$ cat config.mk
export PLATFORM = ihp-sg13g2
export DESIGN_NAME = tmr_vote_sequencer_flat
export DESIGN_NICKNAME = d
export VERILOG_FILES = /design/src/rtl/tmr_vote_sequencer_if.sv /design/src/rtl/tmr_vote_sequencer.sv /design/src/flat_wrapper.sv
export SDC_FILE = /design/constraint.sdc
export NUM_CORES = 1
export LEC_CHECK = 0
export ABC_AREA = 0
export BUFFER_PORTS_ARGS = -buffer_cell sg13g2_buf_1
export CAP_MARGIN = 5
export CELL_PAD_IN_SITES_DETAIL_PLACEMENT = 1
export CELL_PAD_IN_SITES_GLOBAL_PLACEMENT = 1
export CORE_AREA = 17 17 134 137
export CTS_CLUSTER_DIAMETER = 50
export DETAILED_ROUTE_END_ITERATION = 8
export DIE_AREA = 0 0 151 154
export PLACE_DENSITY = 0.86
export SYNTH_ARGS = -nofsm -noshare
export SYNTH_HDL_FRONTEND = slang
export SYNTH_SLANG_ARGS = --single-unit
$ cat constraint.sdc
create_clock -name clk -period 4.4 [get_ports clk]
set_input_delay 0.44 -clock clk [delete_from_list [all_inputs] [get_ports clk]]
set_output_delay 0.44 -clock clk [all_outputs]
set_load 0.02 [all_outputs]
$ cat src/rtl/tmr_vote_sequencer_if.sv
// Handshake and status bundle for tmr_vote_sequencer.
// The slave modport is the sequencer; the master modport is the channel/consumer side.
interface tmr_vote_sequencer_if #(
    parameter int unsigned WIDTH = 8
);
    logic [2:0]       in_valid;
    logic [2:0]       in_ready;
    logic [WIDTH-1:0] in_data_a;
    logic [WIDTH-1:0] in_data_b;
    logic [WIDTH-1:0] in_data_c;
    logic             out_valid;
    logic             out_ready;
    logic [WIDTH-1:0] out_data;
    logic             out_degraded;
    logic [2:0]       mismatch;
    logic             timeout_err;
    logic             vote_err;
    logic [2:0]       fault;
    logic             clear_fault;

    modport master (
        output in_valid, in_data_a, in_data_b, in_data_c, out_ready, clear_fault,
        input  in_ready, out_valid, out_data, out_degraded, mismatch,
               timeout_err, vote_err, fault
    );

    modport slave (
        input  in_valid, in_data_a, in_data_b, in_data_c, out_ready, clear_fault,
        output in_ready, out_valid, out_data, out_degraded, mismatch,
               timeout_err, vote_err, fault
    );
endinterface

$ cat src/rtl/tmr_vote_sequencer.sv
// Collects one word per redundant channel A/B/C, majority-votes them and tracks channel faults.
// Build macro TMR_FAULT_MASK_EN: channels with a set fault flag are sunk and excluded from the vote.
module tmr_vote_sequencer #(
    parameter int unsigned WIDTH     = 8,
    parameter int unsigned TIMEOUT   = 15,
    parameter int unsigned ERR_LIMIT = 3
) (
    input  logic                clk,
    input  logic                rst_n,
    tmr_vote_sequencer_if.slave bus
);
    localparam int unsigned TW  = $clog2(TIMEOUT + 1);
    localparam int unsigned CWR = $clog2(ERR_LIMIT + 1);
    localparam int unsigned CW  = (CWR < 2) ? 2 : CWR;

    typedef enum logic [1:0] {S_IDLE, S_COLLECT, S_VOTE, S_HOLD} state_e;

    function automatic logic [1:0] popcount3(input logic [2:0] v);
        return 2'(v[0]) + 2'(v[1]) + 2'(v[2]);
    endfunction

    state_e           state_q, state_d;
    logic [2:0]       captured_q, captured_d;
    logic [TW-1:0]    timer_q, timer_d;
    logic [WIDTH-1:0] word_q [3];
    logic [WIDTH-1:0] word_d [3];
    logic             vote_degr_q, vote_degr_d;
    logic [CW-1:0]    err_cnt_q [3];
    logic [CW-1:0]    err_cnt_d [3];

    logic [2:0]       in_ready_q, in_ready_d;
    logic             out_valid_q, out_valid_d;
    logic [WIDTH-1:0] out_data_q, out_data_d;
    logic             out_degraded_q, out_degraded_d;
    logic [2:0]       mismatch_q, mismatch_d;
    logic             timeout_err_q, timeout_err_d;
    logic             vote_err_q, vote_err_d;
    logic [2:0]       fault_q, fault_d;

    logic [2:0]       mask_c, mask_d;
    logic [2:0]       acc_c, cap_nx_c;
    logic [1:0]       n_cap_c;
    logic             collecting_c, complete_c, expired_c, resolve_c;
    logic             pair_eq_c, go_vote_c;
    logic [WIDTH-1:0] vote_c;

`ifdef TMR_FAULT_MASK_EN
    assign mask_c = fault_q;
    assign mask_d = fault_d;
`else
    assign mask_c = 3'b000;
    assign mask_d = 3'b000;
`endif

    // Set resolution: a set closes when every unmasked channel is in, or on timeout.
    assign collecting_c = (state_q == S_IDLE) || (state_q == S_COLLECT);
    assign acc_c        = bus.in_valid & in_ready_q & ~mask_c;
    assign cap_nx_c     = captured_q | acc_c;
    assign n_cap_c      = popcount3(cap_nx_c);
    assign complete_c   = ((cap_nx_c | mask_c) == 3'b111) && (popcount3(mask_c) < 2'd2);
    assign expired_c    = (state_q == S_COLLECT) && (timer_q == TW'(TIMEOUT));
    assign resolve_c    = collecting_c && ((|acc_c) || (state_q == S_COLLECT))
                          && (complete_c || expired_c);
    assign go_vote_c    = resolve_c && ((n_cap_c == 2'd3) || ((n_cap_c == 2'd2) && pair_eq_c));
    assign vote_c       = (word_q[0] & word_q[1]) | (word_q[1] & word_q[2]) | (word_q[0] & word_q[2]);

    always_comb begin
        for (int i = 0; i < 3; i++) word_d[i] = word_q[i];
        if (acc_c[0]) word_d[0] = bus.in_data_a;
        if (acc_c[1]) word_d[1] = bus.in_data_b;
        if (acc_c[2]) word_d[2] = bus.in_data_c;
    end

    always_comb begin
        pair_eq_c = 1'b0;
        case (cap_nx_c)
            3'b011:  pair_eq_c = (word_d[0] == word_d[1]);
            3'b101:  pair_eq_c = (word_d[0] == word_d[2]);
            3'b110:  pair_eq_c = (word_d[1] == word_d[2]);
            default: pair_eq_c = 1'b0;
        endcase
    end

    // Next-state logic.
    always_comb begin
        state_d = state_q;
        case (state_q)
            S_IDLE: begin
                if (resolve_c)   state_d = go_vote_c ? S_VOTE : S_IDLE;
                else if (|acc_c) state_d = S_COLLECT;
            end
            S_COLLECT: if (resolve_c) state_d = go_vote_c ? S_VOTE : S_IDLE;
            S_VOTE:    state_d = S_HOLD;
            S_HOLD:    if (bus.out_ready) state_d = S_IDLE;
            default:   state_d = S_IDLE;
        endcase
    end

    // Datapath and registered outputs.
    always_comb begin
        captured_d     = 3'b000;
        timer_d        = '0;
        vote_degr_d    = vote_degr_q;
        out_data_d     = out_data_q;
        out_degraded_d = out_degraded_q;
        mismatch_d     = mismatch_q;
        fault_d        = fault_q;
        for (int i = 0; i < 3; i++) err_cnt_d[i] = err_cnt_q[i];
        timeout_err_d  = resolve_c && (n_cap_c < 2'd2);
        vote_err_d     = resolve_c && (n_cap_c == 2'd2) && !pair_eq_c;
        out_valid_d    = (state_d == S_HOLD);

        if (collecting_c) begin
            captured_d  = (state_d == S_IDLE) ? 3'b000 : cap_nx_c;
            vote_degr_d = (n_cap_c != 2'd3);
            if ((state_q == S_COLLECT) && (state_d == S_COLLECT)) timer_d = timer_q + TW'(1);
        end

        if (state_q == S_VOTE) begin
            if (vote_degr_q) begin
                out_data_d     = captured_q[0] ? word_q[0] : word_q[1];
                out_degraded_d = 1'b1;
                mismatch_d     = ~captured_q;
            end else begin
                out_data_d     = vote_c;
                out_degraded_d = 1'b0;
                for (int i = 0; i < 3; i++) mismatch_d[i] = (word_q[i] != vote_c);
            end
            for (int i = 0; i < 3; i++) begin
                if (!mismatch_d[i])                        err_cnt_d[i] = '0;
                else if (err_cnt_q[i] < CW'(ERR_LIMIT))    err_cnt_d[i] = err_cnt_q[i] + CW'(1);
                if (err_cnt_d[i] == CW'(ERR_LIMIT))        fault_d[i]   = 1'b1;
            end
        end

        // A clear in the same cycle as an increment takes priority.
        if (bus.clear_fault) begin
            fault_d = 3'b000;
            for (int i = 0; i < 3; i++) err_cnt_d[i] = '0;
        end

        case (state_d)
            S_IDLE:    in_ready_d = 3'b111;
            S_COLLECT: in_ready_d = ~captured_d | mask_d;
            default:   in_ready_d = 3'b000;
        endcase
    end

    always_ff @(posedge clk or negedge rst_n) begin
        if (!rst_n) state_q <= S_IDLE;
        else        state_q <= state_d;
    end

    always_ff @(posedge clk or negedge rst_n) begin
        if (!rst_n) begin
            captured_q     <= 3'b000;
            timer_q        <= '0;
            vote_degr_q    <= 1'b0;
            in_ready_q     <= 3'b111;
            out_valid_q    <= 1'b0;
            out_data_q     <= '0;
            out_degraded_q <= 1'b0;
            mismatch_q     <= 3'b000;
            timeout_err_q  <= 1'b0;
            vote_err_q     <= 1'b0;
            fault_q        <= 3'b000;
            for (int i = 0; i < 3; i++) begin
                word_q[i]    <= '0;
                err_cnt_q[i] <= '0;
            end
        end else begin
            captured_q     <= captured_d;
            timer_q        <= timer_d;
            vote_degr_q    <= vote_degr_d;
            in_ready_q     <= in_ready_d;
            out_valid_q    <= out_valid_d;
            out_data_q     <= out_data_d;
            out_degraded_q <= out_degraded_d;
            mismatch_q     <= mismatch_d;
            timeout_err_q  <= timeout_err_d;
            vote_err_q     <= vote_err_d;
            fault_q        <= fault_d;
            for (int i = 0; i < 3; i++) begin
                word_q[i]    <= word_d[i];
                err_cnt_q[i] <= err_cnt_d[i];
            end
        end
    end

    assign bus.in_ready     = in_ready_q;
    assign bus.out_valid    = out_valid_q;
    assign bus.out_data     = out_data_q;
    assign bus.out_degraded = out_degraded_q;
    assign bus.mismatch     = mismatch_q;
    assign bus.timeout_err  = timeout_err_q;
    assign bus.vote_err     = vote_err_q;
    assign bus.fault        = fault_q;
endmodule

$ cat src/flat_wrapper.sv
// flat-port wrapper written by rule: the top's interface ports become plain ports
module tmr_vote_sequencer_flat 
#(
    parameter int unsigned WIDTH     = 8,
    parameter int unsigned TIMEOUT   = 15,
    parameter int unsigned ERR_LIMIT = 3
)
  (clk, rst_n, bus_in_valid, bus_in_data_a, bus_in_data_b, bus_in_data_c, bus_out_ready, bus_clear_fault, bus_in_ready, bus_out_valid, bus_out_data, bus_out_degraded, bus_mismatch, bus_timeout_err, bus_vote_err, bus_fault);
  tmr_vote_sequencer_if #(.WIDTH(WIDTH)) bus_i ();
  input  logic clk;
  input  logic rst_n;
  input wire logic [$bits(bus_i.in_valid)-1:0] bus_in_valid;
  input wire logic [$bits(bus_i.in_data_a)-1:0] bus_in_data_a;
  input wire logic [$bits(bus_i.in_data_b)-1:0] bus_in_data_b;
  input wire logic [$bits(bus_i.in_data_c)-1:0] bus_in_data_c;
  input wire logic [$bits(bus_i.out_ready)-1:0] bus_out_ready;
  input wire logic [$bits(bus_i.clear_fault)-1:0] bus_clear_fault;
  output wire logic [$bits(bus_i.in_ready)-1:0] bus_in_ready;
  output wire logic [$bits(bus_i.out_valid)-1:0] bus_out_valid;
  output wire logic [$bits(bus_i.out_data)-1:0] bus_out_data;
  output wire logic [$bits(bus_i.out_degraded)-1:0] bus_out_degraded;
  output wire logic [$bits(bus_i.mismatch)-1:0] bus_mismatch;
  output wire logic [$bits(bus_i.timeout_err)-1:0] bus_timeout_err;
  output wire logic [$bits(bus_i.vote_err)-1:0] bus_vote_err;
  output wire logic [$bits(bus_i.fault)-1:0] bus_fault;
  assign bus_i.in_valid = bus_in_valid;
  assign bus_i.in_data_a = bus_in_data_a;
  assign bus_i.in_data_b = bus_in_data_b;
  assign bus_i.in_data_c = bus_in_data_c;
  assign bus_i.out_ready = bus_out_ready;
  assign bus_i.clear_fault = bus_clear_fault;
  assign bus_in_ready = bus_i.in_ready;
  assign bus_out_valid = bus_i.out_valid;
  assign bus_out_data = bus_i.out_data;
  assign bus_out_degraded = bus_i.out_degraded;
  assign bus_mismatch = bus_i.mismatch;
  assign bus_timeout_err = bus_i.timeout_err;
  assign bus_vote_err = bus_i.vote_err;
  assign bus_fault = bus_i.fault;
  tmr_vote_sequencer #(.WIDTH(WIDTH), .TIMEOUT(TIMEOUT), .ERR_LIMIT(ERR_LIMIT)) u_core (.clk(clk), .rst_n(rst_n), .bus(bus_i));
endmodule
==> impl_metrics.json, run 1 <==
{
  "hold_path_class": "input pin to flip-flop",
  "metal3WireLength_um": 5446,
  "worstMarginPinSlew_ps": 468.6,
  "wl_per_cell_um": 28.47,
  "synth-seq-area-share_pct": 45.08,
  "min_path_cells": 2,
  "drtPass1Iterations": 4,
  "regToRegStartpoint": "u_core.bus.in_ready[2]",
  "worstSetupStartpoint": "bus_in_valid[0]",
  "crit_buf_inv": 2,
  "cts.repair.resized": 0,
  "utilization_pct": 53.39,
  "ys_warn_count": 1,
  "clock_sinks": 61,
  "root_buffer": "buf_4",
  "critPathKind": "input pin to flip-flop",
  "finalSetupTns_ps": 0,
  "worstHoldEndpoint": "u_core.bus.fault[2]",
  "grt_pass1_vias": 3298,
  "gp_congestion": 0.5038,
  "placedCellCount": 447,
  "pin_count": 52,
  "cts_tree": "built",
  "rsz0062_at_grt": "no",
  "syn_inst": 406,
  "h-tree-depth": 4,
  "cp_common_cell": "buf_1",
  "hold_buffers": 0,
  "fmax_ghz": 0.4854,
  "ys_ff_latch": 61,
  "setup_viol": 0,
  "clockBufferDepth": 2,
  "die_area_um2": 23250,
  "finalHoldViolCount": 0,
  "path_clk_slew_ps": 30,
  "report.final.slew_viol_count": 0,
  "synth_ff_type": "dfrbpq_1",
  "reg2reg_setup_slack_ps": 2350,
  "nWellTaps": 0,
  "synthTopCellsByCount": "dfrbpq_1, mux2_1, a21oi_1, nor2_1, buf_1",
  "outcome": "finished with violations",
  "maxCapViolations": 0,
  "violations": "fanout limit",
  "final.setup_skew_ps": 3.471,
  "grt_util_metal2_pct": 22.14,
  "grt_pass1_wl_um": 21870,
  "clk_latency_ps": 330,
  "yosys-top-cells-area": "dfrbpq_1, mux2_1, a21oi_1",
  "postSynthAreaPerCell_um2": 16.33,
  "drv_fanout": 1,
  "critPathTopFamily": "simple AND/OR/NAND/NOR gates",
  "route.metal4.wl_um": 447,
  "diodes": 0,
  "wl_metal2_um": 7402,
  "synth_top_area_share_pct": 45.08,
  "grt-ovfl-total": 0,
  "die_w_um": 151,
  "power_density_nw_per_um2": 318.1,
  "vias": 3049,
  "cts-buffers-inserted": 17,
  "start_util_pct": 48.51,
  "p_leak_nw": 386.4,
  "max_stage_delay_ps": 430,
  "portBuffers": 51,
  "drt-total-wl_um": 13300,
  "synth_most_common_cell": "dfrbpq_1",
  "fp.coreArea_um2": 13670,
  "fin_crit_ps": 2060,
  "synth_top_area_cell": "dfrbpq_1",
  "grt_max_degree": 17,
  "final_cells": 467,
  "std_cell_rows": 31,
  "synth_nets": 437,
  "grt_usage_pct": 8.362,
  "grt_antenna_before_repair": 0,
  "area_growth_pct": 10.07,
  "vias_per_cell": 6.529,
  "final_antenna_net_count": 0,
  "busiest_layer": "Metal2",
  "r2r_end": "u_core.bus.in_ready[2]",
  "fin_nets": 497,
  "max_slew_margin_pct": 81.31,
  "drtIter0Drc": 193,
  "vdd_ir_drop_max_v": 0.002804,
  "crit_required_ps": 4590,
  "synth.distinct_cells": 32,
  "worstHoldStart": "bus_clear_fault",
  "drc": 0,
  "endpoint_kind": "flip-flop",
  "post-cts-setup-buffers": 0,
  "die_h_um": 154,
  "cpMaxStageDelayCell": "nand4_1",
  "grt.metal3_usage_pct": 12.25,
  "crit_fanout": 8,
  "dp_hpwl_um": 10500,
  "worstSetupStartpointType": "input pin",
  "post-route-period-util_pct": 46.82,
  "crit_chain": "buf_1 -> nor2b_1 -> buf_1 -> mux2_1 -> mux2_2 -> xor2_1 -> nor4_2 -> nand4_1 -> a21oi_1",
  "grtUsagemetal4_pct": 0,
  "syn_area_um2": 6630,
  "worstPathArrival_ps": 2250,
  "reg2regPathDepth": 8,
  "drive_above_1_share_pct": 5.139
}
## metal layers
metal | vias up | part of all wire [%]
Metal1 | 1583 | -
Metal2 | 1398 | 56
Metal3 | 68 | 41
Metal4 | 0 | 3.4
Metal5 | - | 0
## cells in the final DEF (no fill, tap or decap), drive strengths merged, types with 7 or more instances in the layout
cell	count
or2	11
dfrbpq	61
nor2b	23
a22oi	11
nand2	19
nand4	7
buf	95
mux2	41
nand2b	19
xor2	10
nor4	11
a21o	19
nand3	12
inv	13
nor3	14
nand3b	9
a21oi	36
nor2	32
o21ai	12
## worst max path at each step
stage,to,slack (ps),cells after the start
after floorplan,u_core.bus.vote_err,2730,9
after global placement,u_core.bus.vote_err,2120,9
after detailed placement,u_core.bus.in_ready[2],1970,9
after CTS,u_core.bus.in_ready[2],2320,9
after global routing,u_core.bus.in_ready[2],2150,8
final,u_core.bus.in_ready[2],2340,9
## power by group
part / internal [mW] / switching, mW
Combinational: 0.353 / 0.436
Sequential: 0.989 / 0.113
Clock: 0.275 / 0.155
Total: 1.62 / 0.703
## layout make-up
type	count	area (um2)
inverter	10	54.43
multi-input combinational	298	3280
timing repair buffer	78	566.1
clock inverter	3	16.33
sequential	61	2988
clock buffer	17	391.9
fill	929	6370
## through the flow
step / setup WS (ps) / instance area (um2) / total power [mW] / hold WS [ps]
after floorplan: 2734 / 6630 / 1.703 / 267.8
after global placement: 2122 / 6889 / 1.848 / 270.8
after detailed placement: 1965 / 6889 / 1.892 / 274.6
after CTS: 2323 / 7298 / 2.336 / 233.4
after global routing: 2151 / 7298 / 2.471 / 214.4
final: 2340 / 7298 / 2.321 / 247.6
## flip-flops by register name (all words and copies together), names as in the netlist, 2 cells and up
name and flops:
u_core.err_cnt_q 6, u_core.word_q 24, u_core.bus.fault 3, u_core.state_q 2
u_core.timer_q 4, u_core.captured_q 3, u_core.bus.in_ready 3, u_core.bus.out_data 8
u_core.bus.mismatch 3
## kinds of logic (layout without fill, tap and decap cells)
logic type	count (synthesis)	count (layout)	synth area share, %
buffers and inverters	47	108	5.446
and+or+nand+nor	162	162	22.31
muxes	41	41	11.28
AOI/OAI and AO/OA	81	81	12.83
xor gates and xnor gates	14	14	3.065
DFF	61	61	45.08
Power figures use the tool's default switching activity.
==> inputs of run 2 (changes only) <==
CORE_AREA = 17 17 137 140   (was 17 17 134 137)
DIE_AREA = 0 0 154 157   (was 0 0 151 154)
PLACE_DENSITY = 0.83   (was 0.86)
clock period = 1.95 ns   (was 4.4 ns; I/O delays follow)
==> run 2 against run 1 <==
Against the previous run: the flow still finishes with violations (fanout limit); hold slack lost 150 ps; critical path depth is the same; final area grew 1.3%; clock skew grew 0.65 ps; clock power grew 130%; sequential cell count is the same; power grew 130%; routed wire length grew 4.6%; die area grew 4.0%; non-clock buffer count grew 9; count of clock-buffer cells in the layout is the same; critical endpoint is now u_core.bus.in_ready[1]; largest cell class unchanged.
==> impl_metrics.json, run 2 (synthesis gave the netlist of run 1 again) <==
{
  "drtPass1Iterations": 4,
  "drv_fanout": 1,
  "die_w_um": 154,
  "dp_hpwl_um": 10850,
  "grt_max_degree": 17,
  "diodes": 0,
  "vias": 3170,
  "cpMaxStageDelayCell": "nor2b_1",
  "clock_sinks": 61,
  "grt_util_metal2_pct": 22.50,
  "crit_required_ps": 2150,
  "worstPathArrival_ps": 2010,
  "endpoint_kind": "flip-flop",
  "critPathKind": "flip-flop to flip-flop",
  "grtUsagemetal4_pct": 0.1742,
  "grt.metal3_usage_pct": 11.81,
  "clockBufferDepth": 2,
  "crit_chain": "nor2b_1 -> buf_1 -> mux2_1 -> nand3b_1 -> a21o_1 -> a22oi_1 -> nand4_1 -> buf_1 -> a21oi_1",
  "outcome": "finished with violations",
  "worstMarginPinSlew_ps": 414.1,
  "fin_nets": 506,
  "fillers": 993,
  "max_stage_delay_ps": 290,
  "grt-ovfl-total": 0,
  "finalSetupTns_ps": 0,
  "cp_common_cell": "buf_1",
  "die_h_um": 157,
  "worstSetupStartpointType": "flip-flop",
  "grt_antenna_before_repair": 0,
  "path_clk_slew_ps": 30,
  "wl_per_cell_um": 29.21,
  "gp_congestion": 0.5020,
  "finalHoldViolCount": 0,
  "std_cell_rows": 32,
  "power.total_mw": 5.312,
  "vias_per_cell": 6.660,
  "hold_path_class": "input pin to flip-flop",
  "h-tree-depth": 4,
  "post-route-period-util_pct": 92.84,
  "fin_worst_hold_slack_ps": 92.91,
  "start_util_pct": 45.86,
  "portBuffers": 51,
  "crit_fanout": 8,
  "root_buffer": "buf_4",
  "report.final.slew_viol_count": 0,
  "pin_count": 52,
  "violations": "fanout limit",
  "fp.coreArea_um2": 14460,
  "fin_crit_ps": 1810,
  "cts_tree": "built",
  "setup_viol": 0,
  "cts-buffers-inserted": 17,
  "p_leak_nw": 431.3,
  "top_register": "u_core.word_q",
  "drtIter0Drc": 262,
  "utilization_pct": 51.15,
  "drc": 0,
  "clk_latency_ps": 330,
  "final_cell_mix": "buf_1, dfrbpq_1, mux2_1",
  "area_growth_pct": 11.55,
  "grt_pass1_vias": 3372,
  "final_cells": 476,
  "power_density_nw_per_um2": 718.3,
  "largest_register_ffs": 24,
  "drt-total-wl_um": 13910,
  "maxCapViolations": 0,
  "grt_usage_pct": 8.261,
  "rsz0062_at_grt": "no",
  "busiest_layer": "Metal2",
  "nWellTaps": 0,
  "vdd_ir_drop_max_v": 0.005327,
  "final.setup_skew_ps": 4.121,
  "grt_pass1_wl_um": 22440,
  "final_antenna_net_count": 0,
  "post-cts-setup-buffers": 0,
  "placedCellCount": 455,
  "die_area_um2": 24180,
  "final_common_cell": "buf_1",
  "max_slew_margin_pct": 83.49,
  "drive_above_1_share_pct": 5.462,
  "fmax_ghz": 0.5524
}
## run 2: power breakdown
group	switching (mW)	internal [mW]
logic	1.01	0.824
clock network	0.357	0.621
registers	0.264	2.23
total	1.63	3.68
## run 2: path summary, 6_finish.rpt
kind | startpoint | endpoint | slack (ps) | depth (start not counted)
max | u_core.bus.in_ready[2] | u_core.bus.in_ready[1] | 140 | 9
min | bus_in_data_b[3] | u_core.word_q[11] | 90 | 2
min in group asynchronous | rst_n | u_core.err_cnt_q[5] | 200 | 1
max reg2reg | u_core.bus.in_ready[2] | u_core.bus.in_ready[1] | 140 | 9
min reg2reg | u_core.bus.fault[1] | u_core.bus.fault[1] | 280 | 2
max in group asynchronous | rst_n | u_core.word_q[22] | 1180 | 3
## run 2: through the flow
step | setup slack (ps) | instance area [um2]
after floorplan | 526.5 | 6630
after global placement | 120.3 | 6971
after detailed placement | 27.19 | 6971
after CTS | 151.5 | 7395
after global routing | 45.99 | 7395
final | 139.7 | 7395
## run 2: repair_timing
action,CTS,global route
gates resized for setup,0,0
hold buffers,1,0
endpoints found under the setup margin,0,0
hold endpoints to repair,1,0
## run 2: cell type report
type                    count  area (um2)  area share [%]
multi-input cells         298        3280           44.36
inverters                  10       54.43          0.7360
flip-flops and latches     61        2988           40.41
repair buffers             87       664.1           8.979
clock inverters             3       16.33          0.2208
clock buffers              17       391.9           5.299
## run 2: per-layer routing
| layer | vias up | routed length (um) | part of all wire (%) |
|---|---|---|---|
| Metal1 | 1594 | - | - |
| Metal4 | 0 | 703 | 5.1 |
| Metal3 | 103 | 5783 | 42 |
| Metal2 | 1473 | 7418 | 53 |
| Metal5 | - | 0 | 0 |
## run 2: critical path, delay by kind of cell (launching register included)
family,cells,cell delay [ps]
buffers and inverters,2,350
and+or+nand+nor,3,590
AOI/OAI and AO/OA,3,340
DFF,1,190
muxes,1,210
==> inputs of run 3 (changes only) <==
CELL_PAD_IN_SITES_DETAIL_PLACEMENT = unset   (was 1)
CELL_PAD_IN_SITES_GLOBAL_PLACEMENT = unset   (was 1)
CORE_AREA = 17 17 143 146   (was 17 17 137 140)
DIE_AREA = 0 0 160 163   (was 0 0 154 157)
PLACE_DENSITY = 0.63   (was 0.83)
clock period = 1.74 ns   (was 1.95 ns; I/O delays follow)
==> run 3 against run 2 <==
Against the previous run: the run still ends with fanout limit unresolved; clock power is 12% higher; combinational power increased by 8%; power increased by 10%; non-clock buffer count increased by 3; routed wire length fell by 9.8%.
==> impl_metrics.json, run 3 (synthesis gave the netlist of run 1 again) <==
{
  "post-cts-setup-buffers": 0,
  "critPathKind": "flip-flop to flip-flop",
  "drt-total-wl_um": 12540,
  "top_register": "u_core.word_q",
  "utilization_pct": 47.44,
  "start_util_pct": 42.42,
  "maxCapViolations": 0,
  "clock_sinks": 61,
  "power.total_mw": 5.851,
  "metal3WireLength_um": 5549,
  "fin_nets": 509,
  "std_cell_rows": 33,
  "die_h_um": 163,
  "placed_area_um2": 6985,
  "highest_layer": "Metal5",
  "cp_common_cell": "buf_2",
  "fp.coreArea_um2": 15630,
  "wl_per_cell_um": 26.18,
  "cpMaxStageDelayCell": "dfrbpq_1",
  "grt_usage_pct": 6.874,
  "crit_fanout": 8,
  "fin_crit_ps": 1588,
  "power_density_nw_per_um2": 789.3,
  "area_growth_pct": 11.82,
  "final.setup_skew_ps": 5.522,
  "drv_fanout": 1,
  "drtIter0Drc": 192,
  "die_area_um2": 26080,
  "path_clk_slew_ps": 30,
  "crit_chain": "nand2b_2 -> a221oi_1 -> buf_2 -> buf_2 -> nand3b_1 -> a21o_1 -> a22oi_1 -> nand4_1 -> buf_2 -> a21oi_1",
  "grt_pass1_wl_um": 19840,
  "clk_latency_ps": 340,
  "crit_required_ps": 1950,
  "worstPathArrival_ps": 1800,
  "drc": 0,
  "fin_ws_ps": 152.4,
  "worstMarginPinSlew_ps": 398.0,
  "wl_metal2_um": 6599,
  "diodes": 0,
  "cts_tree": "built",
  "p_leak_nw": 545.8,
  "drive_above_1_share_pct": 6.681,
  "final_cells": 479,
  "portBuffers": 51,
  "placedCellCount": 458,
  "final_cell_mix": "buf_1, dfrbpq_1, mux2_1",
  "max_slew_margin_pct": 84.13,
  "pre_cts_slack_ps": 56.94,
  "fmax_ghz": 0.6299,
  "cts-buffers-inserted": 17,
  "setup_viol": 0,
  "violations": "fanout limit",
  "grt_antenna_before_repair": 0,
  "outcome": "finished with violations",
  "h-tree-depth": 4,
  "hold_path_class": "input pin to flip-flop",
  "fin_worst_hold_slack_ps": 63.75,
  "finalHoldViolCount": 0,
  "largest_register_ffs": 24,
  "drtPass1Iterations": 4,
  "pin_count": 52,
  "max_stage_delay_ps": 190,
  "clockBufferDepth": 2,
  "rsz0062_at_grt": "no",
  "grt_pass1_vias": 3095,
  "report.final.slew_viol_count": 0,
  "nWellTaps": 0,
  "endpoint_kind": "flip-flop",
  "vias_per_cell": 6.407,
  "dp_hpwl_um": 9914,
  "final_antenna_net_count": 0,
  "root_buffer": "buf_4",
  "worstSetupStartpointType": "flip-flop",
  "vdd_ir_drop_max_v": 0.008609,
  "die_w_um": 160,
  "finalSetupTns_ps": 0,
  "post-route-period-util_pct": 91.24,
  "final_common_cell": "buf_1",
  "gp_congestion": 0.4881,
  "grt-ovfl-total": 0,
  "vias": 3069,
  "fin_area_um2": 7414,
  "route.metal4.wl_um": 373,
  "grt_max_degree": 17
}
==> run 3: cell count changes in the layout (fill, tap and decap cells not counted) <==
cell and delta:
buf_1 -3, buf_2 +7, buf_8 -1
==> run 3: layer usage <==
metal,vias up,global-route usage (%)
Metal3,79,10.70
Metal5,-,0
Metal2,1387,17.57
Metal1,1599,-
Metal4,4,0.1240
==> run 3: worst paths after layout <==
kind                                        start                      to  slack [ps]  depth (start not counted)
min in group asynchronous                   rst_n       u_core.word_q[19]         200                          1
min                              bus_in_data_b[1]        u_core.word_q[9]          60                          2
max                        u_core.bus.in_ready[2]  u_core.bus.in_ready[2]         150                         10
min reg2reg                   u_core.bus.fault[1]     u_core.bus.fault[1]         280                          2
max reg2reg                u_core.bus.in_ready[2]  u_core.bus.in_ready[2]         150                         10
max in group asynchronous                   rst_n     u_core.bus.fault[0]        1060                          3
==> run 3: timing repair <==
| action | CTS | global route |
|---|---|---|
| setup endpoints to repair | 0 | 8 |
| gates resized for setup | 0 | 2 |
| hold buffers | 1 | 0 |
| endpoints found under the hold margin | 1 | 0 |
==> run 3: worst max-delay path, delay by kind of cell (launching register included) <==
kind	cells	cell delay [ps]
buffers and inverters	3	440
and+or+nand+nor	3	380
AOI/OAI and AO/OA	4	460
DFF	1	190
==> run 3: power by group <==
group | switching, mW | internal, mW
registers | 0.276 | 2.50
logic | 1.06 | 0.919
clock network | 0.400 | 0.697
total | 1.73 | 4.12
==> run 3: layout make-up <==
class	count	area [um2]
Clock buffer	17	391.9
Clock inverter	3	16.33
Fill cell	946	8214
Inverter	10	54.43
Multi-Input combinational cell	298	3280
Sequential cell	61	2988
Timing Repair Buffer	90	682.2
